This design was run with modified .lib files in place of the original ASAP7 PDK's. Gate delays, capacitances and power were changed (see the excerpt below), so these are not the results of the original ASAP7. The PDK's .lef, .gds and wire RC files are unchanged.

==> src/rtl/csum_stream_engine.sv <==
// csum_stream_engine
//   Streaming RFC 1071 ones'-complement checksum engine. It taps an AXI-Stream
//   frame path passively and never applies backpressure. For every frame it
//   sums 16-bit network-order words from byte START_OFFSET to the end of the
//   frame. It produces the checksum with the 16-bit field at SKIP_OFFSET
//   zeroed (generate), and a verify flag computed with that field included.
//
//   Optional build macro: CSUM_STREAM_SEED_EN adds the csum_seed input. The
//   seed is sampled on the first beat of each frame and is used as the
//   starting value of the accumulator.
//
//   Ports:
//     clk, reset           clock, synchronous active-high reset
//     s_t*                 snooped stream beat (transfer when s_tvalid & s_tready)
//     csum_seed            (CSUM_STREAM_SEED_EN only) pseudo-header seed
//     csum_valid/ready     1-deep result buffer handshake
//     csum                 ~fold(sum), checksum field treated as zero
//     csum_ok              field present and full sum folds to 0xFFFF
//     csum_err             OR of s_tuser over the frame
//     csum_bytes           bytes summed, saturating at 0xFFFF
//     csum_overflow        sticky: an unconsumed result was overwritten
module csum_stream_engine #(
    parameter int DATA_WIDTH   = 64,
    parameter int START_OFFSET = 14,
    parameter int SKIP_OFFSET  = 24
) (
    input  logic                    clk,
    input  logic                    reset,
    input  logic [DATA_WIDTH-1:0]   s_tdata,
    input  logic [DATA_WIDTH/8-1:0] s_tkeep,
    input  logic                    s_tlast,
    input  logic                    s_tuser,
    input  logic                    s_tvalid,
    input  logic                    s_tready,
`ifdef CSUM_STREAM_SEED_EN
    input  logic [15:0]             csum_seed,
`endif
    output logic                    csum_valid,
    input  logic                    csum_ready,
    output logic [15:0]             csum,
    output logic                    csum_ok,
    output logic                    csum_err,
    output logic [15:0]             csum_bytes,
    output logic                    csum_overflow
);

    localparam int BYTES = DATA_WIDTH / 8;
    localparam int WORDS = DATA_WIDTH / 16;
    // One extra bit beyond 16+clog2(WORDS) leaves room for the seed.
    localparam int SUMW  = 17 + $clog2(WORDS);
    localparam int CNTW  = $clog2(BYTES + 1);

    // Beat-level combinational signals
    logic            xfer, first;
    logic [31:0]     base, p;
    logic [7:0]      hi_b, lo_b;
    logic            in_range, hi_inc, lo_inc;
    logic [15:0]     seed_c;

    // Frame position
    logic [15:0]     beat_idx_q, beat_idx_d;

    // S1: per-beat registers
    logic            s1_valid_q, s1_valid_d;
    logic            s1_first_q, s1_first_d;
    logic            s1_last_q, s1_last_d;
    logic            s1_user_q, s1_user_d;
    logic [SUMW-1:0] s1_sum_q, s1_sum_d;
    logic [CNTW-1:0] s1_cnt_q, s1_cnt_d;
    logic            s1_fhi_v_q, s1_fhi_v_d;
    logic            s1_flo_v_q, s1_flo_v_d;
    logic [15:0]     s1_field_q, s1_field_d;

    // S2: per-frame accumulation
    logic [31:0]     acc_q, acc_d;
    logic            err_q, err_d;
    logic [15:0]     bytes_q, bytes_d;
    logic [16:0]     bytes_sum;
    logic [15:0]     field_q, field_d;
    logic            fhi_seen_q, fhi_seen_d;
    logic            flo_seen_q, flo_seen_d;
    logic            done_q, done_d;

    // S3: output buffer
    logic [16:0]     f1, t;
    logic [15:0]     fs, full;
    logic            csum_valid_q, csum_valid_d;
    logic [15:0]     csum_q, csum_d;
    logic            csum_ok_q, csum_ok_d;
    logic            csum_err_q, csum_err_d;
    logic [15:0]     csum_bytes_q, csum_bytes_d;
    logic            csum_overflow_q, csum_overflow_d;

    always_comb begin : beat_comb
`ifdef CSUM_STREAM_SEED_EN
        seed_c = csum_seed;
`else
        seed_c = '0;
`endif
        xfer       = s_tvalid & s_tready;
        first      = (beat_idx_q == '0);
        base       = 32'(beat_idx_q) * 32'(BYTES);
        p          = '0;
        hi_b       = '0;
        lo_b       = '0;
        in_range   = 1'b0;
        hi_inc     = 1'b0;
        lo_inc     = 1'b0;
        s1_sum_d   = '0;
        s1_cnt_d   = '0;
        s1_fhi_v_d = 1'b0;
        s1_flo_v_d = 1'b0;
        s1_field_d = '0;
        for (int unsigned w = 0; w < WORDS; w++) begin
            p        = base + 32'(2 * w);
            hi_b     = s_tdata[16*w +: 8];
            lo_b     = s_tdata[16*w+8 +: 8];
            // START_OFFSET is even, so both bytes of a word share the range test.
            in_range = (p >= 32'(START_OFFSET));
            hi_inc   = s_tkeep[2*w] & in_range;
            lo_inc   = s_tkeep[2*w+1] & in_range;
            s1_cnt_d = s1_cnt_d + CNTW'(hi_inc) + CNTW'(lo_inc);
            // The field is even-aligned, so it always occupies one whole word.
            if (p == 32'(SKIP_OFFSET)) begin
                s1_fhi_v_d = hi_inc;
                s1_flo_v_d = lo_inc;
                s1_field_d = {hi_b, lo_b};
                hi_inc     = 1'b0;
                lo_inc     = 1'b0;
            end
            s1_sum_d = s1_sum_d + SUMW'({hi_inc ? hi_b : 8'h00, lo_inc ? lo_b : 8'h00});
        end
        if (first) begin
            s1_sum_d = s1_sum_d + SUMW'(seed_c);
        end
        s1_valid_d = xfer;
        s1_first_d = first;
        s1_last_d  = s_tlast;
        s1_user_d  = s_tuser;

        beat_idx_d = beat_idx_q;
        if (xfer) begin
            if (s_tlast) begin
                beat_idx_d = '0;
            end else if (beat_idx_q != 16'hFFFF) begin
                beat_idx_d = beat_idx_q + 16'd1;
            end
        end
    end

    always_comb begin : frame_comb
        acc_d      = acc_q;
        err_d      = err_q;
        bytes_d    = bytes_q;
        field_d    = field_q;
        fhi_seen_d = fhi_seen_q;
        flo_seen_d = flo_seen_q;
        bytes_sum  = {1'b0, bytes_q} + 17'(s1_cnt_q);
        done_d     = s1_valid_q & s1_last_q;
        if (s1_valid_q) begin
            if (s1_first_q) begin
                // First beat loads, so back-to-back frames need no idle cycle.
                acc_d      = 32'(s1_sum_q);
                err_d      = s1_user_q;
                bytes_d    = 16'(s1_cnt_q);
                field_d    = s1_field_q;
                fhi_seen_d = s1_fhi_v_q;
                flo_seen_d = s1_flo_v_q;
            end else begin
                acc_d      = acc_q + 32'(s1_sum_q);
                err_d      = err_q | s1_user_q;
                bytes_d    = bytes_sum[16] ? 16'hFFFF : bytes_sum[15:0];
                fhi_seen_d = fhi_seen_q | s1_fhi_v_q;
                flo_seen_d = flo_seen_q | s1_flo_v_q;
                if (s1_fhi_v_q) field_d[15:8] = s1_field_q[15:8];
                if (s1_flo_v_q) field_d[7:0]  = s1_field_q[7:0];
            end
        end
    end

    always_comb begin : out_comb
        f1   = {1'b0, acc_q[15:0]} + {1'b0, acc_q[31:16]};
        fs   = f1[15:0] + 16'(f1[16]);
        t    = {1'b0, fs} + {1'b0, field_q};
        full = t[15:0] + 16'(t[16]);

        csum_valid_d    = csum_valid_q;
        csum_d          = csum_q;
        csum_ok_d       = csum_ok_q;
        csum_err_d      = csum_err_q;
        csum_bytes_d    = csum_bytes_q;
        csum_overflow_d = csum_overflow_q;
        if (done_q) begin
            csum_valid_d = 1'b1;
            csum_d       = ~fs;
            csum_ok_d    = fhi_seen_q & flo_seen_q & (full == 16'hFFFF);
            csum_err_d   = err_q;
            csum_bytes_d = bytes_q;
            if (csum_valid_q && !csum_ready) begin
                csum_overflow_d = 1'b1;
            end
        end else if (csum_valid_q && csum_ready) begin
            csum_valid_d = 1'b0;
        end
    end

    always_ff @(posedge clk) begin
        if (reset) begin
            beat_idx_q      <= '0;
            s1_valid_q      <= 1'b0;
            s1_first_q      <= 1'b0;
            s1_last_q       <= 1'b0;
            s1_user_q       <= 1'b0;
            s1_sum_q        <= '0;
            s1_cnt_q        <= '0;
            s1_fhi_v_q      <= 1'b0;
            s1_flo_v_q      <= 1'b0;
            s1_field_q      <= '0;
            acc_q           <= '0;
            err_q           <= 1'b0;
            bytes_q         <= '0;
            field_q         <= '0;
            fhi_seen_q      <= 1'b0;
            flo_seen_q      <= 1'b0;
            done_q          <= 1'b0;
            csum_valid_q    <= 1'b0;
            csum_q          <= '0;
            csum_ok_q       <= 1'b0;
            csum_err_q      <= 1'b0;
            csum_bytes_q    <= '0;
            csum_overflow_q <= 1'b0;
        end else begin
            beat_idx_q      <= beat_idx_d;
            s1_valid_q      <= s1_valid_d;
            s1_first_q      <= s1_first_d;
            s1_last_q       <= s1_last_d;
            s1_user_q       <= s1_user_d;
            s1_sum_q        <= s1_sum_d;
            s1_cnt_q        <= s1_cnt_d;
            s1_fhi_v_q      <= s1_fhi_v_d;
            s1_flo_v_q      <= s1_flo_v_d;
            s1_field_q      <= s1_field_d;
            acc_q           <= acc_d;
            err_q           <= err_d;
            bytes_q         <= bytes_d;
            field_q         <= field_d;
            fhi_seen_q      <= fhi_seen_d;
            flo_seen_q      <= flo_seen_d;
            done_q          <= done_d;
            csum_valid_q    <= csum_valid_d;
            csum_q          <= csum_d;
            csum_ok_q       <= csum_ok_d;
            csum_err_q      <= csum_err_d;
            csum_bytes_q    <= csum_bytes_d;
            csum_overflow_q <= csum_overflow_d;
        end
    end

    assign csum_valid    = csum_valid_q;
    assign csum          = csum_q;
    assign csum_ok       = csum_ok_q;
    assign csum_err      = csum_err_q;
    assign csum_bytes    = csum_bytes_q;
    assign csum_overflow = csum_overflow_q;

endmodule

==> config.mk <==
export PLATFORM = asap7
export DESIGN_NAME = csum_stream_engine
export DESIGN_NICKNAME = d
export VERILOG_FILES = /design/src/rtl/csum_stream_engine.sv
export SDC_FILE = /design/constraint.sdc
export NUM_CORES = 1
export LEC_CHECK = 0
export BC_NLDM_LIB_FILES = /design/modified/asap7sc7p5t_AO_RVT_FF_nldm_211120.lib /design/modified/asap7sc7p5t_INVBUF_RVT_FF_nldm_220122.lib /design/modified/asap7sc7p5t_OA_RVT_FF_nldm_211120.lib /design/modified/asap7sc7p5t_SIMPLE_RVT_FF_nldm_211120.lib /design/modified/asap7sc7p5t_SEQ_RVT_FF_nldm_220123.lib
export BUFFER_PORTS_ARGS = -buffer_cell BUFx2_ASAP7_75t_R
export CAP_MARGIN = 25
export CORE_ASPECT_RATIO = 0.5
export CORE_MARGIN = 0.75
export CORE_UTILIZATION = 61
export CORNER = BC
export DETAILED_ROUTE_END_ITERATION = 12
export GPL_ROUTABILITY_DRIVEN = 1
export PLACE_DENSITY = 0.93
export SLEW_MARGIN = 0
export SYNTH_ARGS = -nofsm -noshare
export SYNTH_HDL_FRONTEND = slang
export SYNTH_SLANG_ARGS = --single-unit
==> constraint.sdc <==
# times in ps, capacitances in fF
create_clock -name clk -period 496 [get_ports clk]
set_clock_uncertainty 5 [all_clocks]
set_input_delay 99.2 -clock clk [delete_from_list [all_inputs] [get_ports clk]]
set_output_delay 99.2 -clock clk [all_outputs]
set_load 2 [all_outputs]
==> asap7_excerpts/config.mk <==
# Excerpt of asap7/config.mk
# The design's config.mk overrides what is set with ?=.
export DONT_USE_CELLS          = *x1p*_ASAP7* *xp*_ASAP7*
export DONT_USE_CELLS          += SDF* ICG*
export MIN_ROUTING_LAYER       ?= M2
export MIN_CLK_ROUTING_LAYER   ?= M4
export MAX_ROUTING_LAYER       ?= M7
==> asap7_excerpts/tech.lef <==
# Excerpt of asap7/lef/asap7_tech_1x_201209.lef
LAYER M2
  TYPE ROUTING ;
  DIRECTION HORIZONTAL ;
  WIDTH 0.018 ;
  PITCH 0.045 0.036 ;
END M2
LAYER M3
  TYPE ROUTING ;
  DIRECTION VERTICAL ;
  PITCH 0.036 ;
  WIDTH 0.018 ;
END M3
LAYER M4
  TYPE ROUTING ;
  DIRECTION HORIZONTAL ;
  PITCH 0.048 ;
  WIDTH 0.024 ;
END M4
LAYER M5
  TYPE ROUTING ;
  DIRECTION VERTICAL ;
  PITCH 0.048 ;
  WIDTH 0.024 ;
END M5
LAYER M6
  TYPE ROUTING ;
  DIRECTION HORIZONTAL ;
  PITCH 0.064 ;
  WIDTH 0.032 ;
END M6
LAYER M7
  TYPE ROUTING ;
  DIRECTION VERTICAL ;
  PITCH 0.064 ;
  WIDTH 0.032 ;
  TYPE ROUTING ;
  DIRECTION VERTICAL ;
END M7
# Excerpt of asap7/lef/asap7sc7p5t_28_R_1x_220121a.lef
SITE asap7sc7p5t
  CLASS CORE ;
  SIZE 0.054 BY 0.270 ;
END asap7sc7p5t
==> asap7_excerpts/setRC.tcl <==
# Excerpt of asap7/setRC.tcl
# Resistance in kohm and capacitance in fF, per um of wire. Final timing uses extracted values instead.
set_layer_rc -layer M2 -resistance 4.62311E-02 -capacitance 1.84542E-01
set_layer_rc -layer M3 -resistance 3.63251E-02 -capacitance 1.53955E-01
set_layer_rc -layer M4 -resistance 2.03083E-02 -capacitance 1.89434E-01
set_layer_rc -layer M5 -resistance 1.93005E-02 -capacitance 1.71593E-01
set_layer_rc -layer M6 -resistance 1.18619E-02 -capacitance 1.76146E-01
set_layer_rc -layer M7 -resistance 1.25311E-02 -capacitance 1.47030E-01
set_wire_rc -signal -resistance 3.23151E-02 -capacitance 1.73323E-01
set_wire_rc -clock -resistance 5.13971E-02 -capacitance 1.44549E-01
==> asap7_excerpts/modified/cells.lib <==
/* modified .lib (not the original values) */
/* An excerpt, not the whole library; the values are the modified ones that the flow read. It holds,
   for a selection of cell families, the type with the most total area after synthesis of the first
   run. Some cells of the worst setup path after layout of the first run are included. Delay tables
   are given for some arcs of that path, cut to the rows and columns near its slews and loads. Where
   several tables fit an arc's edges, the slowest sets its delay; tables that set no delay on this
   path are left out. Further tables are examples, with their first few index points only. All files
   have the units and conditions of the first. Everything else is left out. */
/* /design/modified/asap7sc7p5t_AO_RVT_FF_nldm_211120.lib (modified) */
library (asap7sc7p5t_AO_RVT_FF_nldm_211120) {
  delay_model : table_lookup;
  capacitive_load_unit (1,ff);
  leakage_power_unit : "1pW";
  time_unit : "1ps";
  voltage_unit : "1V";
  nom_voltage : 0.77;
  lu_table_template (delay_template_7x7_x1) {
    variable_1 : input_net_transition;
    variable_2 : total_output_net_capacitance;
  }
  cell (AO21x1_ASAP7_75t_R) {
    area : 0.08748;
    leakage_power () {
      value : 70.533;
    }
    pin (Y) {
      direction : output;
      function : "(A1 * A2) + (B)";
      timing () {
        related_pin : "A1";
        timing_sense : positive_unate;
        timing_type : combinational;
        cell_rise (delay_template_7x7_x1) {
          index_1 ("5, 10, 20");
          index_2 ("0.72, 1.44, 2.88");
          values ( \
            "11.5672, 13.7011, 17.5232", \
            "12.3908, 14.5282, 18.3452", \
            "13.7545, 15.9309, 19.7886" \
          );
        }
      }
    }
    pin (A1) {
      direction : input;
      capacitance : 0.582808;
    }
    pin (A2) {
      direction : input;
      capacitance : 0.596123;
    }
    pin (B) {
      direction : input;
      capacitance : 0.596395;
    }
  }
}
/* /design/modified/asap7sc7p5t_INVBUF_RVT_FF_nldm_220122.lib (modified) */
library (asap7sc7p5t_INVBUF_RVT_FF_nldm_211120) {
  lu_table_template (delay_template_7x7_x1) {
    variable_1 : input_net_transition;
    variable_2 : total_output_net_capacitance;
  }
  power_lut_template (power_template_7x7_x1) {
    variable_1 : input_transition_time;
    variable_2 : total_output_net_capacitance;
  }
  cell (BUFx12f_ASAP7_75t_R) {
    area : 0.26244;
    pin (Y) {
      direction : output;
      function : "A";
      timing () {
        related_pin : "A";
        timing_sense : positive_unate;
        timing_type : combinational;
        cell_fall (delay_template_7x7_x1) {
          index_1 ("5, 10, 20, 40");
          index_2 ("11.52, 23.04, 46.08");
          values ( \
            "11.3391, 13.6999, 17.9235", \
            "12.6384, 15.0172, 19.2131", \
            "15.0874, 17.4802, 21.6876", \
            "18.6918, 21.1638, 25.4445" \
          );
        }
      }
    }
    pin (A) {
      direction : input;
      capacitance : 1.92529;
    }
  }
  cell (BUFx2_ASAP7_75t_R) {
    area : 0.0729;
    leakage_power () {
      value : 115.682;
    }
    pin (Y) {
      direction : output;
      function : "A";
      internal_power () {
        related_pin : "A";
        rise_power (power_template_7x7_x1) {
          index_1 ("5, 10");
          index_2 ("1.44, 2.88");
          values ( \
            "0.166727, 0.174336", \
            "0.161737, 0.168362" \
          );
        }
      }
    }
    pin (A) {
      direction : input;
      capacitance : 0.427011;
    }
  }
  cell (INVx1_ASAP7_75t_R) {
    area : 0.04374;
    leakage_power () {
      value : 52.5121;
    }
    pin (Y) {
      direction : output;
      function : "!A";
      timing () {
        related_pin : "A";
        timing_sense : negative_unate;
        timing_type : combinational;
        cell_rise (delay_template_7x7_x1) {
          index_1 ("10, 20, 40");
          index_2 ("0.72, 1.44, 2.88");
          values ( \
            "5.42272, 7.19338, 10.3223", \
            "7.1228, 9.47477, 13.1809", \
            "9.49773, 12.6167, 17.5814" \
          );
        }
      }
    }
    pin (A) {
      direction : input;
      capacitance : 0.546973;
    }
  }
}
/* /design/modified/asap7sc7p5t_OA_RVT_FF_nldm_211120.lib (modified) */
library (asap7sc7p5t_OA_RVT_FF_nldm_211120) {
  lu_table_template (delay_template_7x7_x1) {
    variable_1 : input_net_transition;
    variable_2 : total_output_net_capacitance;
  }
  cell (OA211x2_ASAP7_75t_R) {
    area : 0.11664;
    leakage_power () {
      value : 153.818;
    }
    pin (Y) {
      direction : output;
      function : "(A1 * B * C) + (A2 * B * C)";
      timing () {
        related_pin : "A1";
        timing_sense : positive_unate;
        timing_type : combinational;
        cell_rise (delay_template_7x7_x1) {
          index_1 ("5, 10, 20");
          index_2 ("1.44, 2.88");
          values ( \
            "19.1654, 22.0211", \
            "20.5709, 23.3318", \
            "23.277, 26.1049" \
          );
        }
      }
    }
    pin (A1) {
      direction : input;
      capacitance : 0.422109;
    }
    pin (A2) {
      direction : input;
      capacitance : 0.444927;
    }
    pin (B) {
      direction : input;
      capacitance : 0.340873;
    }
    pin (C) {
      direction : input;
      capacitance : 0.348864;
    }
  }
}
/* /design/modified/asap7sc7p5t_SIMPLE_RVT_FF_nldm_211120.lib (modified) */
library (asap7sc7p5t_SIMPLE_RVT_FF_nldm_250407) {
  lu_table_template (delay_template_7x7) {
    variable_1 : input_net_transition;
    variable_2 : total_output_net_capacitance;
  }
  power_lut_template (power_template_7x7) {
    variable_1 : input_transition_time;
    variable_2 : total_output_net_capacitance;
  }
  cell (AND3x1_ASAP7_75t_R) {
    area : 0.08748;
    cell_leakage_power : 80.6029;
    leakage_power () {
      value : 80.6029;
    }
    pin (Y) {
      direction : output;
      function : "(A * B * C)";
    }
    pin (A) {
      direction : input;
      capacitance : 0.522658;
    }
    pin (B) {
      direction : input;
      capacitance : 0.489958;
    }
    pin (C) {
      direction : input;
      capacitance : 0.516334;
    }
  }
  cell (AND4x2_ASAP7_75t_R) {
    area : 0.11664;
    pin (Y) {
      direction : output;
      function : "(A * B * C * D)";
      timing () {
        related_pin : "C";
        timing_sense : positive_unate;
        timing_type : combinational;
        cell_rise (delay_template_7x7) {
          index_1 ("10, 20, 40");
          index_2 ("1.44, 2.88, 5.76");
          values ( \
            "21.9459, 24.6287, 28.9947", \
            "23.1341, 25.8146, 30.1776", \
            "25.2412, 27.9773, 32.3848" \
          );
        }
      }
    }
    pin (A) {
      direction : input;
      capacitance : 0.525478;
    }
    pin (B) {
      direction : input;
      capacitance : 0.490914;
    }
    pin (C) {
      direction : input;
      capacitance : 0.489094;
    }
    pin (D) {
      direction : input;
      capacitance : 0.503278;
    }
  }
  cell (FAx1_ASAP7_75t_R) {
    area : 0.20412;
    cell_leakage_power : 145.43;
    leakage_power () {
      value : 145.43;
    }
    pin (CON) {
      direction : output;
      function : "(!A * !B) + (!A * !CI) + (!B * !CI)";
    }
    pin (SN) {
      direction : output;
      function : "(A * B * !CI) + (A * !B * CI) + (!A * B * CI) + (!A * !B * !CI)";
      timing () {
        related_pin : "CON";
        timing_sense : negative_unate;
        timing_type : combinational_fall;
        when : "(A * B * !CI)";
        cell_fall (delay_template_7x7) {
          index_1 ("5, 10, 20");
          index_2 ("0.72, 1.44");
          values ( \
            "5.43547, 7.21235", \
            "6.61488, 8.40492", \
            "8.35605, 10.6236" \
          );
        }
      }
    }
    pin (A) {
      direction : input;
      capacitance : 1.75722;
    }
    pin (B) {
      direction : input;
      capacitance : 1.9281;
    }
    pin (CI) {
      direction : input;
      capacitance : 1.42011;
    }
  }
  cell (NAND2x1_ASAP7_75t_R) {
    area : 0.08748;
    cell_leakage_power : 89.0878;
    leakage_power () {
      value : 89.0878;
    }
    pin (Y) {
      direction : output;
      function : "(!A) + (!B)";
    }
    pin (A) {
      direction : input;
      capacitance : 1.14372;
    }
    pin (B) {
      direction : input;
      capacitance : 1.14538;
    }
  }
  cell (NAND2x2_ASAP7_75t_R) {
    area : 0.1458;
    pin (Y) {
      direction : output;
      function : "(!A) + (!B)";
      timing () {
        related_pin : "B";
        timing_sense : negative_unate;
        timing_type : combinational;
        cell_fall (delay_template_7x7) {
          index_1 ("10, 20");
          index_2 ("1.44, 2.88");
          values ( \
            "6.65363, 8.59714", \
            "8.04706, 10.6132" \
          );
        }
      }
    }
    pin (A) {
      direction : input;
      capacitance : 2.22504;
    }
    pin (B) {
      direction : input;
      capacitance : 2.35507;
    }
  }
  cell (NOR2x1_ASAP7_75t_R) {
    area : 0.08748;
    cell_leakage_power : 40.3682;
    leakage_power () {
      value : 40.3682;
    }
    pin (Y) {
      direction : output;
      function : "(!A * !B)";
      timing () {
        related_pin : "B";
        timing_sense : negative_unate;
        timing_type : combinational;
        cell_rise (delay_template_7x7) {
          index_1 ("5, 10");
          index_2 ("0.72, 1.44, 2.88");
          values ( \
            "4.24086, 5.63412, 8.32127", \
            "5.21903, 6.69537, 9.40445" \
          );
        }
      }
    }
    pin (A) {
      direction : input;
      capacitance : 0.849763;
    }
    pin (B) {
      direction : input;
      capacitance : 0.861268;
    }
  }
  cell (OR3x1_ASAP7_75t_R) {
    area : 0.08748;
    cell_leakage_power : 107.754;
    leakage_power () {
      value : 107.754;
    }
    pin (Y) {
      direction : output;
      function : "(A) + (B) + (C)";
      timing () {
        related_pin : "A";
        timing_sense : positive_unate;
        timing_type : combinational;
        cell_rise (delay_template_7x7) {
          index_1 ("5, 10");
          index_2 ("0.72, 1.44, 2.88");
          values ( \
            "7.08973, 8.56693, 11.3357", \
            "8.08846, 9.56753, 12.3416" \
          );
        }
      }
    }
    pin (A) {
      direction : input;
      capacitance : 0.53603;
    }
    pin (B) {
      direction : input;
      capacitance : 0.502813;
    }
    pin (C) {
      direction : input;
      capacitance : 0.52994;
    }
  }
  cell (XNOR2x2_ASAP7_75t_R) {
    area : 0.16038;
    cell_leakage_power : 194.5;
    leakage_power () {
      value : 194.5;
    }
    pin (Y) {
      direction : output;
      function : "(A * B) + (!A * !B)";
      timing () {
        related_pin : "A";
        timing_sense : non_unate;
        timing_type : combinational;
        cell_rise (delay_template_7x7) {
          index_1 ("5, 10");
          index_2 ("1.44, 2.88, 5.76");
          values ( \
            "14.7221, 16.3319, 19.2222", \
            "15.5424, 17.1561, 20.0434" \
          );
        }
      }
      internal_power () {
        related_pin : "B";
        rise_power (power_template_7x7) {
          index_1 ("5, 10");
          index_2 ("1.44, 2.88");
          values ( \
            "0.832819, 0.845962", \
            "0.824863, 0.83722" \
          );
        }
      }
    }
    pin (A) {
      direction : input;
      capacitance : 1.09306;
    }
    pin (B) {
      direction : input;
      capacitance : 1.02448;
    }
  }
}
/* /design/modified/asap7sc7p5t_SEQ_RVT_FF_nldm_220123.lib (modified) */
library (asap7sc7p5t_SEQ_RVT_FF_nldm_220123) {
  lu_table_template (delay_template_7x7) {
    variable_1 : input_net_transition;
    variable_2 : total_output_net_capacitance;
  }
  power_lut_template (passive_power_template_7x1) {
    variable_1 : input_transition_time;
  }
  cell (DFFHQNx1_ASAP7_75t_R) {
    area : 0.2916;
    leakage_power () {
      value : 158.233;
    }
    pin (QN) {
      direction : output;
      function : "IQN";
      timing () {
        related_pin : "CLK";
        timing_sense : non_unate;
        timing_type : rising_edge;
        cell_rise (delay_template_7x7) {
          index_1 ("5, 10");
          index_2 ("1.44, 2.88, 5.76");
          values ( \
            "25.2186, 28.9224, 35.1217", \
            "26.2611, 29.9691, 36.1823" \
          );
        }
      }
    }
    pin (CLK) {
      direction : input;
      capacitance : 0.579431;
      internal_power () {
        when : "(!D * !QN)";
        fall_power (passive_power_template_7x1) {
          index_1 ("5, 10, 20");
          values ( \
            "0.744537, 0.738527, 0.733178" \
          );
        }
      }
    }
    pin (D) {
      direction : input;
      capacitance : 0.689698;
    }
    ff (IQN,IQNN) {
      clocked_on : "CLK";
      next_state : "!D";
    }
  }
}
(results with the modified .lib)
### Yosys cells after proc, flatten, opt, wreduce, memory -nomap -nowiden

Index checks and enable logic that the tools add are counted.

* memories: 0
* word-level logic and storage cells: 123
* latch bits: 0
* memory bits (read-only): 0
* bits of input ports: 79
* bits in writable memories: 0
* register bits: 165
* output and inout bits: 36

* eq/ne operators: 6
* div/mod/pow operators: 0
* bitwise gates (word level): 16
* reductions and logical operators: 12
* add/sub/neg operators: 20
* multiplexer cells: 41
* shift operators: 0
* $lt $le $gt $ge: 4
* multiply operators: 0

Operator list (count)
* 16-bit two-way mux: 9
* 8-bit two-way mux: 10
* 20-bit by 5-bit == test with 1-bit output, second input constant: 3
* 20-bit by 4-bit greater-or-equal comparator with 1-bit output, second input constant: 3
* 16-bit by 16-bit adder with 17-bit output: 3
* 19-bit by 3-bit adder with 20-bit output, second input constant: 2
* 16-bit by 1-bit adder with 16-bit output: 2
* 32-bit by 19-bit adder with 32-bit output: 1
* 32-bit two-way mux: 1
* 1-bit two-way mux: 21
* 19-bit by 2-bit adder with 20-bit output, second input constant: 1
* 18-bit by 16-bit adder with 19-bit output: 1
* 19-bit by 4-bit greater-or-equal comparator with 1-bit output, second input constant: 1
* 17-bit by 16-bit adder with 18-bit output: 1
* 16-bit by 4-bit adder with 17-bit output: 1
* 16-bit by 1-bit adder with 16-bit output, second input constant: 1
* 4-bit by 1-bit adder with 4-bit output: 4
* 16-bit == test, second input constant: 1
* 16-bit by 2-bit == test with 1-bit output, second input constant: 1
* 16-bit logical NOT: 1
* 16-bit inequality test, second input constant: 1
* 16-bit inverter: 1
* 1-bit bitwise AND: 12
* 2-bit AND reduction: 4
* 7 further kinds: 13

### Longest topological paths before layout

Gate-level depths: netlist of the first run.

* depth after elaboration: 9
* gate-level depth with buffers: 28

### Least setup slack after synthesis of the first run

Ideal clock, no wire load.

* path kind: register -> register
* start point: reg beat_idx_q[8]
* end point: reg s1_sum_q[17]
* required time: 480.7 ps
* stages on the path, launching flop included: 29
* library setup time: 10.3 ps
* slack: 25.5 ps
* data arrival time: 455.2 ps
* period minus slack after synthesis: 470.5 ps
* cells stage by stage: DFFHQNx1 > AND4x1 > AND5x1 > AND4x1 > NAND2x1 > AND2x2 > AND3x1 > FAx1 > INVx1 > FAx1 > NOR2x1 > FAx1 > INVx1 > FAx1 > INVx1 > FAx1 > MAJx2 > MAJx2 > MAJx2 > MAJx2 > MAJx2 > MAJx2 > MAJx2 > MAJx2 > MAJx2 > MAJx2 > MAJx2 > MAJx2 > NOR2x1

* longest elaborated chain between the ends: 8
* elaborated cells on any way between the ends: 38
* classes of those cells: add/sub (6); order compare (4); eq/ne (4); mux (16); bitwise (8)

RTL lines
* from (decl): RTL line 61 `logic [15:0] beat_idx_q, beat_idx_d;`
* from (signal assigned): RTL line 233 `beat_idx_q <= beat_idx_d;`
* 19-bit by 2-bit adder with 20-bit output: RTL line 115 `p = base + 32'(2 * w);`
* 20-bit by 4-bit greater-or-equal comparator with 1-bit output: RTL line 119 `in_range = (p >= 32'(START_OFFSET));`
* 1-bit bitwise AND, on equally long branches: RTL line 121, 120
* 1-bit two-way mux: RTL line 124 `if (p == 32'(SKIP_OFFSET)) begin`
* 8-bit two-way mux: RTL line 131 `s1_sum_d = s1_sum_d + SUMW'({hi_inc ? hi_b : 8'h00, lo_inc ? lo_b : 8'h00});`
* 16-bit by 16-bit adder with 17-bit output: RTL line 131
* 17-bit by 16-bit adder with 18-bit output: RTL line 131
* 18-bit by 16-bit adder with 19-bit output (*): RTL line 131
* to (signal assigned): RTL line 238 `s1_sum_q <= s1_sum_d;`
* to (decl): RTL line 68 `logic [SUMW-1:0] s1_sum_q, s1_sum_d;`

Mark *: on every way between the ends. The rest lies on a longest branch, timed or not.
A chain may end at the register's enable or synchronous reset.

### Worst setup path after layout of the first run

* start point: reg beat_idx_q[6]
* end point: reg s1_sum_q[17]

Same word-level chain as after synthesis.

### The excerpt's cells in the synthesized netlist of the first run

Cells by type
* DFFHQNx1: count 164, total area 47.822 um^2
* BUFx2: count 149, total area 10.862 um^2
* XNOR2x2: count 66, total area 10.585 um^2
* FAx1: count 46, total area 9.390 um^2
* AND3x1: count 105, total area 9.185 um^2
* NAND2x1: count 100, total area 8.748 um^2
* OA211x2: count 71, total area 8.281 um^2
* INVx1: count 172, total area 7.523 um^2
* AO21x1: count 62, total area 5.424 um^2
* OR3x1: count 51, total area 4.461 um^2
* NOR2x1: count 36, total area 3.149 um^2
* AND4x2: count 1, total area 0.117 um^2
* types not in the excerpt (34): count 463, total area 54.908 um^2
* all cells: count 1486, total area 180.457 um^2

### Slew, load and delay along the final worst setup path of the first run

With extracted wires. A load is pins plus wire; the timer also models wire resistance, so a delay can differ from the table's value at that load.

* path kind: register -> register
* launch clock arrival: 44.4 ps

Arc by arc
* DFFHQNx1: arc CLK->QN, edges rise->rise, input wire delay 0.0 ps, input transition 9.1 ps, load 3.76 fF, cell delay 31.5 ps
* AND4x1: arc A->Y, edges rise->rise, input wire delay 0.4 ps, input transition 21.6 ps, load 0.62 fF, cell delay 18.6 ps
* AND5x1: arc E->Y, edges rise->rise, input wire delay 0.1 ps, input transition 8.0 ps, load 0.90 fF, cell delay 24.7 ps
* AND4x2: arc C->Y, edges rise->rise, input wire delay 0.1 ps, input transition 10.8 ps, load 3.89 fF, cell delay 26.2 ps
* NAND2x2: arc B->Y, edges rise->fall, input wire delay 0.3 ps, input transition 16.4 ps, load 2.81 fF, cell delay 9.6 ps
* BUFx12f: arc A->Y, edges fall->fall, input wire delay 0.5 ps, input transition 13.7 ps, load 26.39 fF, cell delay 14.5 ps
* AND3x4: arc C->Y, edges fall->fall, input wire delay 2.8 ps, input transition 16.8 ps, load 2.06 fF, cell delay 19.2 ps
* FAx1: arc B->CON, edges fall->rise, input wire delay 0.1 ps, input transition 6.4 ps, load 0.79 fF, cell delay 11.9 ps
* FAx1: arc CON->SN, edges rise->fall, input wire delay 0.0 ps, input transition 19.2 ps, load 0.69 fF, cell delay 8.1 ps
* INVx1: arc A->Y, edges fall->rise, input wire delay 0.1 ps, input transition 14.7 ps, load 1.85 fF, cell delay 9.2 ps
* FAx1: arc A->SN, edges rise->fall, input wire delay 0.1 ps, input transition 12.2 ps, load 1.75 fF, cell delay 31.5 ps
* NOR2x1: arc A->Y, edges fall->rise, input wire delay 0.1 ps, input transition 29.3 ps, load 1.50 fF, cell delay 9.5 ps
* [6 not listed]
* MAJx2: arc C->Y, edges fall->fall, input wire delay 0.1 ps, input transition 6.6 ps, load 2.78 fF, cell delay 16.8 ps
* MAJx2: arc C->Y, edges fall->fall, input wire delay 0.3 ps, input transition 10.3 ps, load 1.03 fF, cell delay 15.3 ps
* MAJx2: arc C->Y, edges fall->fall, input wire delay 0.1 ps, input transition 6.6 ps, load 2.31 fF, cell delay 16.2 ps
* MAJx2: arc C->Y, edges fall->fall, input wire delay 0.3 ps, input transition 9.2 ps, load 1.35 fF, cell delay 15.5 ps
* MAJx2: arc C->Y, edges fall->fall, input wire delay 0.2 ps, input transition 7.2 ps, load 2.51 fF, cell delay 16.6 ps
* MAJx2: arc C->Y, edges fall->fall, input wire delay 0.1 ps, input transition 9.5 ps, load 1.15 fF, cell delay 15.3 ps
* MAJx2: arc C->Y, edges fall->fall, input wire delay 0.1 ps, input transition 6.8 ps, load 2.34 fF, cell delay 16.3 ps
* MAJx2: arc C->Y, edges fall->fall, input wire delay 0.1 ps, input transition 9.2 ps, load 1.15 fF, cell delay 15.3 ps
* MAJx2: arc C->Y, edges fall->fall, input wire delay 0.1 ps, input transition 6.8 ps, load 2.34 fF, cell delay 16.3 ps
* MAJx2: arc C->Y, edges fall->fall, input wire delay 0.2 ps, input transition 9.5 ps, load 1.18 fF, cell delay 15.3 ps
* MAJx2: arc C->Y, edges fall->fall, input wire delay 0.1 ps, input transition 7.2 ps, load 1.39 fF, cell delay 15.1 ps
* NOR2x1: arc B->Y, edges fall->rise, input wire delay 0.2 ps, input transition 6.9 ps, load 1.19 fF, cell delay 5.5 ps

* data arrival time: 515.8 ps
* required time: 524.4 ps
* slack: 8.6 ps

(results with the modified .lib)
==> results.sh, run 1 <==
export IMPL_r2r_start="beat_idx_q[6]$_SDFFE_PP0P_"
export IMPL_final_cells=1574
export IMPL_final_period_minus_worst_setup_slack_ps=487
export IMPL_critical_path_endpoint_type="flip-flop"
export IMPL_synth_main_ff_cell="DFFHQNx1_ASAP7_75t_R"
export IMPL_postRouteAntennaNets=0
export IMPL_drive_gt1_share_pct=39.5
export IMPL_first_iter_violations=352
export IMPL_drt_total_wl_um=3630
export IMPL_crit_arrival_ps=516
export IMPL_num_antenna_cells=0
export IMPL_grt_overflow_total=0
export IMPL_critical_path_most_common_cell="MAJx2_ASAP7_75t_R"
export IMPL_firstDrtPassIters=6
export IMPL_cts_made_buffers=17
export IMPL_hp_class="flip-flop to flip-flop"
export IMPL_tritoncts="built"
export IMPL_hp_start="csum_overflow$_SDFFE_PP0P_"
export IMPL_totalNegativeSetupSlack_ps=0
export IMPL_worst_slew_pin_slew_ps=171
export IMPL_final_hold_viol_count=0
export IMPL_post_dp_hpwl_um=2710
export IMPL_vias=13055
export IMPL_grt_use_total_pct=12.5
export IMPL_synth_fp_nets=1611
export IMPL_maxClockFrequency_mhz=2050
export IMPL_final_nets=1599
export IMPL_pin_count_of_the_biggest_net_entering_global_routing=89
export IMPL_crit_path_top_delay_cell="DFFHQNx1_ASAP7_75t_R"
export IMPL_number_of_vias_per_cell_after_detailed_routing=8.29
export IMPL_ctsHoldBuffers=0
export IMPL_power_leakage_nw=162
export IMPL_post_layout_total_power_w=0.00111
export IMPL_grt_pass1_vias=12001
export IMPL_synthCells=1486
export IMPL_placement_setup_worst_slack_ps=6.63
export IMPL_timing_critical_path_slowest_cell_delay_ps=32
export IMPL_seq_area_frac_synth_pct=26.5
export IMPL_synth_warnings=1
export IMPL_critPathKind="flip-flop to flip-flop"
export IMPL_die_width_um=25.8
export IMPL_clkTransAtPathRegs_ps=12
export IMPL_setup_worst_path_start_class="flip-flop"
export IMPL_drc_errors=0
export IMPL_worst_path_max_fanout=41
export IMPL_final_min_period_over_clock_period_pct=98.3
export IMPL_gpl_final_weighted_congestion=0.576
export IMPL_postSynthRegisterBits=164
export IMPL_cts_root_buf="BUFx8_ASAP7_75t_R"
export IMPL_io_pins=115
export IMPL_worst_slack_ps=8.59
export IMPL_worst_hold_slack_ps=21.4
export IMPL_setup_violations=0
export IMPL_rows=44
export IMPL_port_buffers=114
export IMPL_ctsLongestPathBuffers=2
export IMPL_avgSynthCellArea_um2=0.121
export IMPL_maxSlewHeadroom_pct=46.4
export IMPL_area_growth_pct=4.70
export IMPL_postSynth_asyncResetShare_pct=0
export IMPL_post_synth_instance_area_um2=180
export IMPL_outcome="completed"
export IMPL_cts_sinks=164
export IMPL_vdd_ir_drop_max_mv=3.05
export IMPL_dpl_cell_count=1536
export IMPL_max_cap_violations=0
export IMPL_initial_core_util_pct=62.5
export IMPL_floorplan_die_area_um2=353
export IMPL_grt_pass1_wl_um=5710
export IMPL_ys_types=46
export IMPL_design_core_area_um2=289
export IMPL_clkLatencyLatePin_ps=44
export IMPL_final_max_slew_violation_count=0
export IMPL_routed_wire_length_per_instance_um=2.31
export IMPL_p_per_area_nw_per_um2=5850
export IMPL_worst_endpoint_required_ps=524
export IMPL_cp_startpoint="beat_idx_q[6]$_SDFFE_PP0P_"
export IMPL_die_y_um=13.7
export IMPL_ctsHtreeMaxLevel=4
==> cells in the final DEF, fill, tap and decap left out, drive strengths merged, types with 22 or more instances in the layout <==
cell / instances
OA21: 52
MAJ: 45
FA: 46
NOR2: 36
AOI21: 29
DFFHQN: 164
OR2: 35
NAND2: 100
OAI21: 22
XOR2: 41
INV: 181
AND2: 92
BUF: 145
OA211: 71
XNOR2: 67
AND3: 105
AO21: 64
OR4: 23
OR3: 51
==> Yosys cell counts (2+ instances only) <==
cell type	n	share of area [%]
AND5x2_ASAP7_75t_R	2	0.32
XOR2x2_ASAP7_75t_R	40	3.6
FAx1_ASAP7_75t_R	46	5.2
INVx1_ASAP7_75t_R	172	4.2
DFFHQNx1_ASAP7_75t_R	164	27
BUFx2_ASAP7_75t_R	149	6.0
NAND3x1_ASAP7_75t_R	3	0.27
AOI221x1_ASAP7_75t_R	3	0.34
AO222x2_ASAP7_75t_R	3	0.29
AOI22x1_ASAP7_75t_R	13	1.1
OR3x1_ASAP7_75t_R	51	2.5
AND4x1_ASAP7_75t_R	13	0.74
AOI211x1_ASAP7_75t_R	7	0.68
OA211x2_ASAP7_75t_R	71	4.6
OA31x2_ASAP7_75t_R	2	0.24
MAJx2_ASAP7_75t_R	45	3.3
NAND2x1_ASAP7_75t_R	100	4.8
OA21x2_ASAP7_75t_R	52	2.9
AO22x1_ASAP7_75t_R	6	0.44
AND5x1_ASAP7_75t_R	4	0.26
OAI21x1_ASAP7_75t_R	22	1.4
AND3x1_ASAP7_75t_R	105	5.1
OA22x2_ASAP7_75t_R	7	0.57
OR2x2_ASAP7_75t_R	35	1.7
OAI22x1_ASAP7_75t_R	10	0.81
NOR2x1_ASAP7_75t_R	36	1.7
AND2x2_ASAP7_75t_R	91	4.4
BUFx3_ASAP7_75t_R	5	0.24
AO21x1_ASAP7_75t_R	62	3.0
BUFx6f_ASAP7_75t_R	5	0.40
AO221x1_ASAP7_75t_R	12	0.97
OR5x1_ASAP7_75t_R	6	0.39
AOI21x1_ASAP7_75t_R	29	1.9
AO32x1_ASAP7_75t_R	13	0.84
AO21x2_ASAP7_75t_R	2	0.11
OR4x1_ASAP7_75t_R	23	1.3
AO31x2_ASAP7_75t_R	2	0.26
NOR3x1_ASAP7_75t_R	2	0.18
XNOR2x2_ASAP7_75t_R	66	5.9
==> power by group <==
group          switching, W  total [W]  leakage, nW  internal (W)
registers         0.0000103   0.000532         28.4      0.000521
logic             0.0000470  0.0000842          124     0.0000370
clock network      0.000245   0.000490         9.33      0.000244
==> per-stage QoR <==
stage | util, % | instance area, µm²
3_3_place_gp | 62.4 | 180
3_5_place_dp | 62.4 | 180
2_1_floorplan | - | 180
5_1_grt | 65.4 | 189
6_report | 65.4 | 189
4_1_cts | 65.1 | 188
==> critical path, delay by kind of cell (launching register included) <==
| kind | cells | cell delay [ps] |
|---|---|---|
| flops | 1 | 32 |
| buf+inv | 4 | 43 |
| simple gates | 7 | 113 |
| fa+ha+maj | 17 | 276 |
==> state kept, by name, summed over array words and instances, names as in the netlist, 4 cells and up <==
| register | cells |
|---|---|
| acc_q | 32 |
| s1_sum_q | 18 |
| beat_idx_q | 16 |
| bytes_q | 16 |
| csum | 16 |
| csum_bytes | 16 |
| field_q | 16 |
| s1_field_q | 16 |
| s1_cnt_q | 4 |
==> logic make-up after synthesis <==
kind of cell    Yosys count  share of synthesized area, %
simple gates            473                          23.9
buf+inv                 331                          10.8
compound gates          319                          20.7
flops                   164                          26.5
xor+xnor                108                          9.61
fa+ha+maj                91                          8.48
==> metal layers <==
layer | global-route usage (%) | up-vias | wire length (µm) | share of wire (%)
M7 | 0 | - | 0 | 0
M6 | 0 | 0 | 0 | 0
M5 | 2.48 | 0 | 85 | 2.3
M4 | 4.60 | 131 | 508 | 14
M3 | 26.5 | 1106 | 1850 | 51
M2 | 26.6 | 6976 | 1190 | 33
M1 | - | 4842 | - | -
==> final cells by class <==
| type | count | area (µm²) |
|---|---|---|
| multi-input combinational | 991 | 113 |
| fill | 1135 | 99.7 |
| sequential | 164 | 47.8 |
| timing repair buffer | 128 | 9.80 |
| inverter | 172 | 7.52 |
| clock buffer | 17 | 5.31 |
| clock inverter | 14 | 2.58 |
| tap | 88 | 2.57 |
==> repair_timing <==
item	CTS	global route
setup buffers	0	7
gates resized for setup	0	8
endpoints found under the setup margin	0	3
endpoints found under the hold margin	0	0
==> worst paths after layout <==
kind         slack [ps]                         end  cells past startpoint
max                   9     s1_sum_q[17]$_SDFF_PP0_                     28
min                  21  csum_overflow$_SDFFE_PP0P_                      1
min reg2reg          21  csum_overflow$_SDFFE_PP0P_                      1
max reg2reg           9     s1_sum_q[17]$_SDFF_PP0_                     28
Power figures use the tool's default switching activity.
==> run 2: changes to the inputs <==
CELL_PAD_IN_SITES_DETAIL_PLACEMENT = 1   (was unset)
CELL_PAD_IN_SITES_GLOBAL_PLACEMENT = 2   (was unset)
CORE_UTILIZATION = 40   (was 61)
clock period = 454 ps   (was 496 ps; I/O delays follow)
(results with the modified .lib)
==> results.sh, run 2 (synthesized netlist as in run 1, its figures left out) <==
export IMPL_gpl_final_weighted_congestion=0.570
export IMPL_routed_wire_length_per_instance_um=2.27
export IMPL_final_nets=1643
export IMPL_crit_path_top_delay_cell="FAx1_ASAP7_75t_R"
export IMPL_layout_cell_area_non_filler_um2=195
export IMPL_port_buffers=114
export IMPL_post_layout_total_power_w=0.00124
export IMPL_number_of_vias_per_cell_after_detailed_routing=7.52
export IMPL_final_layout_fill_cell_count=2781
export IMPL_outcome="finished, violations left"
export IMPL_hp_class="flip-flop to flip-flop"
export IMPL_critPathKind="flip-flop to flip-flop"
export IMPL_cts_sinks=164
export IMPL_pin_count_of_the_biggest_net_entering_global_routing=82
export IMPL_tritoncts="built"
export IMPL_grt_overflow_total=0
export IMPL_critPathTopFamily="adder cells"
export IMPL_rows=55
export IMPL_power_leakage_nw=171
export IMPL_firstDrtPassIters=4
export IMPL_placedInstanceArea_um2=185
export IMPL_max_cap_violations=0
export IMPL_die_y_um=16.5
export IMPL_maxSlewHeadroom_pct=54.6
export IMPL_clkLatencyLatePin_ps=44
export IMPL_critical_path_endpoint_type="flip-flop"
export IMPL_timing_critical_path_slowest_cell_delay_ps=29
export IMPL_largest_register_ffs=32
export IMPL_cts_made_buffers=17
export IMPL_p_per_area_nw_per_um2=6340
export IMPL_io_pins=115
export IMPL_setup_violations=1
export IMPL_vias=12554
export IMPL_area_growth_pct=7.98
export IMPL_worst_path_max_fanout=3
export IMPL_switching_power_w=0.000350
export IMPL_ctsHtreeMaxLevel=4
export IMPL_worst_slack_ps=-1.03
export IMPL_placement_setup_worst_slack_ps=-5.00
export IMPL_critical_path_most_common_cell="MAJx2_ASAP7_75t_R"
export IMPL_final_period_minus_worst_setup_slack_ps=455
export IMPL_die_width_um=31.5
export IMPL_worst_endpoint_required_ps=484
export IMPL_grt_use_total_pct=8.91
export IMPL_final_min_period_over_clock_period_pct=100
export IMPL_rsz0062_at_grt="yes"
export IMPL_worstPathBufferInverterCount=4
export IMPL_layout_commonest_cell="INVx1_ASAP7_75t_R"
export IMPL_initial_core_util_pct=40.5
export IMPL_final_max_slew_violation_count=0
export IMPL_worst_hold_slack_ps=21.5
export IMPL_num_antenna_cells=0
export IMPL_setup_worst_path_start_class="flip-flop"
export IMPL_violations="negative setup slack"
export IMPL_vdd_ir_drop_max_mv=3.38
export IMPL_largest_register="acc_q"
export IMPL_drive_gt1_share_pct=41.2
export IMPL_worst_slew_pin_slew_ps=145
export IMPL_postRouteAntennaNets=0
export IMPL_drt_total_wl_um=3790
export IMPL_crit_arrival_ps=485
export IMPL_drc_errors=0
export IMPL_cts_root_buf="BUFx8_ASAP7_75t_R"
export IMPL_grt_pass1_wl_um=6000
export IMPL_power_combinational_fraction_pct=7.6
export IMPL_clkTransAtPathRegs_ps=10
export IMPL_design_core_area_um2=446
export IMPL_final_hold_viol_count=0
export IMPL_post_dp_hpwl_um=2990
export IMPL_postLayoutCoreUtil_pct=43.7
export IMPL_floorplan_die_area_um2=521
export IMPL_largestRegisters="acc_q: 32 flops, s1_sum_q: 18 flops"
export IMPL_cell_internal_pwr_w=0.000885
export IMPL_power_sequential_fraction_pct=46.9
export IMPL_mostFrequentLayoutCells="172 x INVx1_ASAP7_75t_R, 164 x DFFHQNx1_ASAP7_75t_R, 114 x BUFx2_ASAP7_75t_R, 104 x AND3x1_ASAP7_75t_R, 98 x NAND2x1_ASAP7_75t_R"
export IMPL_first_iter_violations=351
export IMPL_maxClockFrequency_mhz=2200
export IMPL_p_sw_share_pct=28.3
export IMPL_grt_pass1_vias=12034
export IMPL_ctsLongestPathBuffers=2
export IMPL_clock_power_share_pct=45.5
==> run 2: cell count changes in the layout (fill, tap and decap cells not counted), moves of 3 or more <==
cell	previous run	this run
BUFx3_ASAP7_75t_R	11	54
INVx6_ASAP7_75t_R	5	0
INVx8_ASAP7_75t_R	1	4
BUFx6f_ASAP7_75t_R	1	4
AND2x2_ASAP7_75t_R	91	88
AND2x4_ASAP7_75t_R	1	4
INVx11_ASAP7_75t_R	0	3
==> run 2: worst paths after layout <==
kind | start | endpoint | slack, ps | depth (start not counted)
hold / removal | csum_overflow$_SDFFE_PP0P_ | csum_overflow$_SDFFE_PP0P_ | 21 | 1
hold reg to reg | csum_overflow$_SDFFE_PP0P_ | csum_overflow$_SDFFE_PP0P_ | 21 | 1
setup reg to reg | beat_idx_q[14]$_SDFFE_PP0P_ | s1_sum_q[17]$_SDFF_PP0_ | -1 | 29
setup / recovery | beat_idx_q[14]$_SDFFE_PP0P_ | s1_sum_q[17]$_SDFF_PP0_ | -1 | 29
==> run 2: layout make-up <==
type	count	area (µm²)	share of cell area, %
tap	138	4.02	2.07
clock buffer	17	5.31	2.72
clock inverter	15	3.06	1.57
timing repair buffer	172	13.6	6.99
multi-input combinational	991	114	58.2
sequential	164	47.8	24.5
inverter	172	7.52	3.86
==> run 2: stage by stage <==
step,TNS (ps),instances
2_1_floorplan,-11.0,1486
3_3_place_gp,0,1630
3_5_place_dp,-8.20,1630
4_1_cts,-3.78,1665
5_1_grt,-44.0,1669
6_report,-1.03,1669
==> run 2: what timing repair did <==
| item | CTS | global route |
|---|---|---|
| hold buffers | 0 | 0 |
| setup endpoints to repair | 2 | 3 |
| gates resized for setup | 2 | 5 |
| setup buffers | 3 | 4 |
| pin swaps | 4 | 3 |
==> run 2: power groups by stage <==
| stage | Combinational, W | Clock (W) | Sequential, W |
|---|---|---|---|
| 2_1_floorplan | 0.0000795 | 0 | 0.000589 |
| 3_3_place_gp | 0.0000935 | 0 | 0.000595 |
| 3_5_place_dp | 0.0000943 | 0 | 0.000595 |
| 4_1_cts | 0.0000947 | 0.000567 | 0.000580 |
| 5_1_grt | 0.0000999 | 0.000586 | 0.000579 |
| 6_report | 0.0000944 | 0.000562 | 0.000580 |
==> run 2: worst register-to-register path: cells and delay by family, from the launching register on <==
kind | cells | stage delay, ps
adder cells (fa/ha/maj) | 17 | 259
AND/OR/NAND/NOR | 8 | 120
flip-flops | 1 | 26
buffers and inverters | 4 | 36
==> run 2: layer usage <==
| layer | vias to the layer above | wire length [µm] | GRT usage [%] |
|---|---|---|---|
| M1 | 4931 | - | - |
| M2 | 7022 | 1660 | 21.5 |
| M3 | 507 | 1770 | 17.4 |
| M4 | 94 | 282 | 2.87 |
| M5 | 0 | 65 | 1.39 |
| M6 | 0 | 0 | 0 |
| M7 | - | 0 | 0 |
==> run 3: changes to the inputs <==
ABC_AREA = 1   (was unset)
CORE_UTILIZATION = 39   (was 40)
SKIP_LAST_GASP = 1   (was unset)
(results with the modified .lib)
==> results.sh, run 3 <==
export IMPL_outcome="completed"
export IMPL_seq_area_frac_synth_pct=25.3
export IMPL_worst_path_max_fanout=21
export IMPL_final_nets=1878
export IMPL_largestRegisters="acc_q: 32 flops, s1_sum_q: 18 flops"
export IMPL_leading_post_synthesis_cells_by_instance_count="345 x INVx1_ASAP7_75t_R, 325 x NOR2x1_ASAP7_75t_R, 164 x DFFHQNx1_ASAP7_75t_R"
export IMPL_tritoncts="built"
export IMPL_endpoint="s1_sum_q[16]$_SDFF_PP0_"
export IMPL_power_leakage_nw=159
export IMPL_synth_warnings=1
export IMPL_postSynth_asyncResetShare_pct=0
export IMPL_final_period_minus_worst_setup_slack_ps=435
export IMPL_postRouteAntennaNets=0
export IMPL_cp_startpoint="beat_idx_q[14]$_SDFFE_PP0P_"
export IMPL_number_of_vias_per_cell_after_detailed_routing=6.69
export IMPL_r2r_start="beat_idx_q[14]$_SDFFE_PP0P_"
export IMPL_io_pins=115
export IMPL_design_core_area_um2=478
export IMPL_clkLatencyLatePin_ps=45
export IMPL_first_iter_violations=230
export IMPL_synth_most_common_cell="INVx1_ASAP7_75t_R"
export IMPL_ff2ff_path_depth=33
export IMPL_cts_sinks=164
export IMPL_port_buffers=114
export IMPL_routed_wire_length_per_instance_um=2.08
export IMPL_ys_types=38
export IMPL_grt_pass1_wl_um=6310
export IMPL_largest_register="acc_q"
export IMPL_vias=12777
export IMPL_rrSetupSlack_ps=19
export IMPL_vdd_ir_drop_max_mv=3.58
export IMPL_worstReg2RegEnd="s1_sum_q[16]$_SDFF_PP0_"
export IMPL_ctsLongestPathBuffers=2
export IMPL_critPathKind="flip-flop to flip-flop"
export IMPL_setup_worst_path_start_class="flip-flop"
export IMPL_ctsHtreeMaxLevel=4
export IMPL_num_antenna_cells=0
export IMPL_cts_made_buffers=17
export IMPL_final_min_period_over_clock_period_pct=95.9
export IMPL_synth_fp_nets=1792
export IMPL_final_max_slew_violation_count=0
export IMPL_pin_count_of_the_biggest_net_entering_global_routing=54
export IMPL_rows=57
export IMPL_area_growth_pct=9.60
export IMPL_drt_total_wl_um=3980
export IMPL_gpl_final_weighted_congestion=0.574
export IMPL_yosys_area_top_type_share_pct=25.3
export IMPL_crit_arrival_ps=465
export IMPL_firstDrtPassIters=6
export IMPL_worst_endpoint_required_ps=484
export IMPL_final_layout_fill_cell_count=3195
export IMPL_grt_pass1_vias=12842
export IMPL_grt_use_total_pct=8.90
export IMPL_timing_critical_path_slowest_cell_delay_ps=29
export IMPL_final_hold_viol_count=0
export IMPL_postLayoutCoreUtil_pct=43.3
export IMPL_max_cap_violations=0
export IMPL_die_y_um=17.1
export IMPL_postSynthRegisterBits=164
export IMPL_hp_class="flip-flop to flip-flop"
export IMPL_synthCells=1667
export IMPL_totalNegativeSetupSlack_ps=0
export IMPL_die_width_um=32.6
export IMPL_crit_path_top_delay_cell="FAx1_ASAP7_75t_R"
export IMPL_initial_core_util_pct=39.5
export IMPL_drive_gt1_share_pct=27.1
export IMPL_maxSlewHeadroom_pct=55.5
export IMPL_worst_slew_pin_slew_ps=143
export IMPL_setup_violations=0
export IMPL_post_dp_hpwl_um=3220
export IMPL_p_per_area_nw_per_um2=5970
export IMPL_grt_overflow_total=0
export IMPL_synthTopCellsByArea="DFFHQNx1_ASAP7_75t_R 25%, NOR2x1_ASAP7_75t_R 15%, INVx1_ASAP7_75t_R 8.0%, FAx1_ASAP7_75t_R 5.0%, OA21x2_ASAP7_75t_R 5.0%"
export IMPL_floorplan_die_area_um2=556
export IMPL_synth_main_ff_cell="DFFHQNx1_ASAP7_75t_R"
export IMPL_critical_path_endpoint_type="flip-flop"
export IMPL_avgSynthCellArea_um2=0.113
export IMPL_cts_root_buf="BUFx8_ASAP7_75t_R"
export IMPL_post_synth_instance_area_um2=189
export IMPL_clkTransAtPathRegs_ps=10
export IMPL_maxClockFrequency_mhz=2300
export IMPL_drc_errors=0
export IMPL_layout_commonest_cell="INVx1_ASAP7_75t_R"
export IMPL_synth_top_area_cell="DFFHQNx1_ASAP7_75t_R"
export IMPL_largest_register_ffs=32
export IMPL_worst_hold_slack_ps=16.3
export IMPL_mostFrequentLayoutCells="340 x INVx1_ASAP7_75t_R, 325 x NOR2x1_ASAP7_75t_R, 164 x DFFHQNx1_ASAP7_75t_R, 114 x BUFx2_ASAP7_75t_R, 92 x OA21x2_ASAP7_75t_R"
-- run 3: cell types whose count changed after synthesis, sizes merged, moves of 25 or more --
| cell | change |
|---|---|
| XNOR2 | -25 |
| AOI21 | +49 |
| OR2 | -30 |
| OA21 | +40 |
| NOR2 | +305 |
| NOR3 | +52 |
| MAJ | -35 |
| NAND2 | -63 |
| BUF | -92 |
| OA211 | -63 |
| OR3 | -51 |
| INV | +192 |
-- run 3: critical path, delay by kind of cell (launching register included) --
family / cells / cell delay, ps
fa+ha+maj: 4 / 71
flops: 1 / 28
simple gates: 12 / 147
buf+inv: 10 / 71
xor+xnor: 1 / 13
compound gates: 6 / 84
-- run 3: per-layer routing --
| metal | GRT usage (%) | up-vias | wire [µm] | share of wire, % |
|---|---|---|---|---|
| M2 | 21.0 | 7024 | 1700 | 43 |
| M4 | 1.94 | 114 | 229 | 5.8 |
| M3 | 18.5 | 429 | 1970 | 49 |
| M6 | 0 | 0 | 0 | 0 |
| M7 | 0 | - | 0 | 0 |
| M5 | 1.55 | 0 | 83 | 2.1 |
| M1 | - | 5210 | - | - |
-- run 3: worst min path at each step --
| stage | from | to | slack, ps | cells after the start |
|---|---|---|---|---|
| floorplan | s1_field_q[0]$_SDFF_PP0_ | field_q[0]$_SDFFE_PP0P_ | 18 | 1 |
| global placement | s1_field_q[6]$_SDFF_PP0_ | field_q[6]$_SDFFE_PP0P_ | 18 | 1 |
| detailed placement | s1_field_q[14]$_SDFF_PP0_ | field_q[14]$_SDFFE_PP0P_ | 18 | 1 |
| CTS | s1_field_q[6]$_SDFF_PP0_ | field_q[6]$_SDFFE_PP0P_ | 17 | 1 |
| global route | s1_field_q[1]$_SDFF_PP0_ | field_q[1]$_SDFFE_PP0P_ | 17 | 1 |
| finish | s1_field_q[1]$_SDFF_PP0_ | field_q[1]$_SDFFE_PP0P_ | 16 | 1 |
-- run 3: where the power goes --
part	total (W)	internal, W	switching (W)
Clock	0.000569	0.000276	0.000293
Sequential	0.000575	0.000568	0.00000674
Combinational	0.0000910	0.0000353	0.0000555
-- run 3: logic make-up (layout without fill, tap and decap cells) --
| logic type | Yosys count | after routing | synth area share, % |
|---|---|---|---|
| buf+inv | 431 | 530 | 11.4 |
| compound gates | 336 | 336 | 19.8 |
| flops | 164 | 164 | 25.3 |
| fa+ha+maj | 56 | 56 | 5.67 |
| xor+xnor | 84 | 84 | 7.22 |
| simple gates | 596 | 596 | 30.6 |
-- run 3: through the flow --
step	setup WS [ps]	power [W]	cell area (µm²)	std cells
after floorplan	6.72	0.000657	189	1667
after global placement	2.28	0.000681	197	1869
after detailed placement	-1.09	0.000681	197	1869
after CTS	3.21	0.00124	205	1901
after global routing	-2.61	0.00126	207	1909
final	18.8	0.00123	207	1909
-- run 3: area by class of cell --
class	instances	area [µm²]	area share, %
multi-input combinational	1072	120	57.9
sequential	164	47.8	23.1
clock buffer	17	5.31	2.57
tap	143	4.17	2.02
clock inverter	15	3.06	1.48
timing repair buffer	134	10.4	5.01
inverter	364	16.3	7.88
-- run 3: timing repair --
item	in CTS	in global routing
endpoints found under the setup margin	0	3
setup buffers	0	7
hold buffers	0	0
hold endpoints to repair	0	0
gates resized for setup	0	14
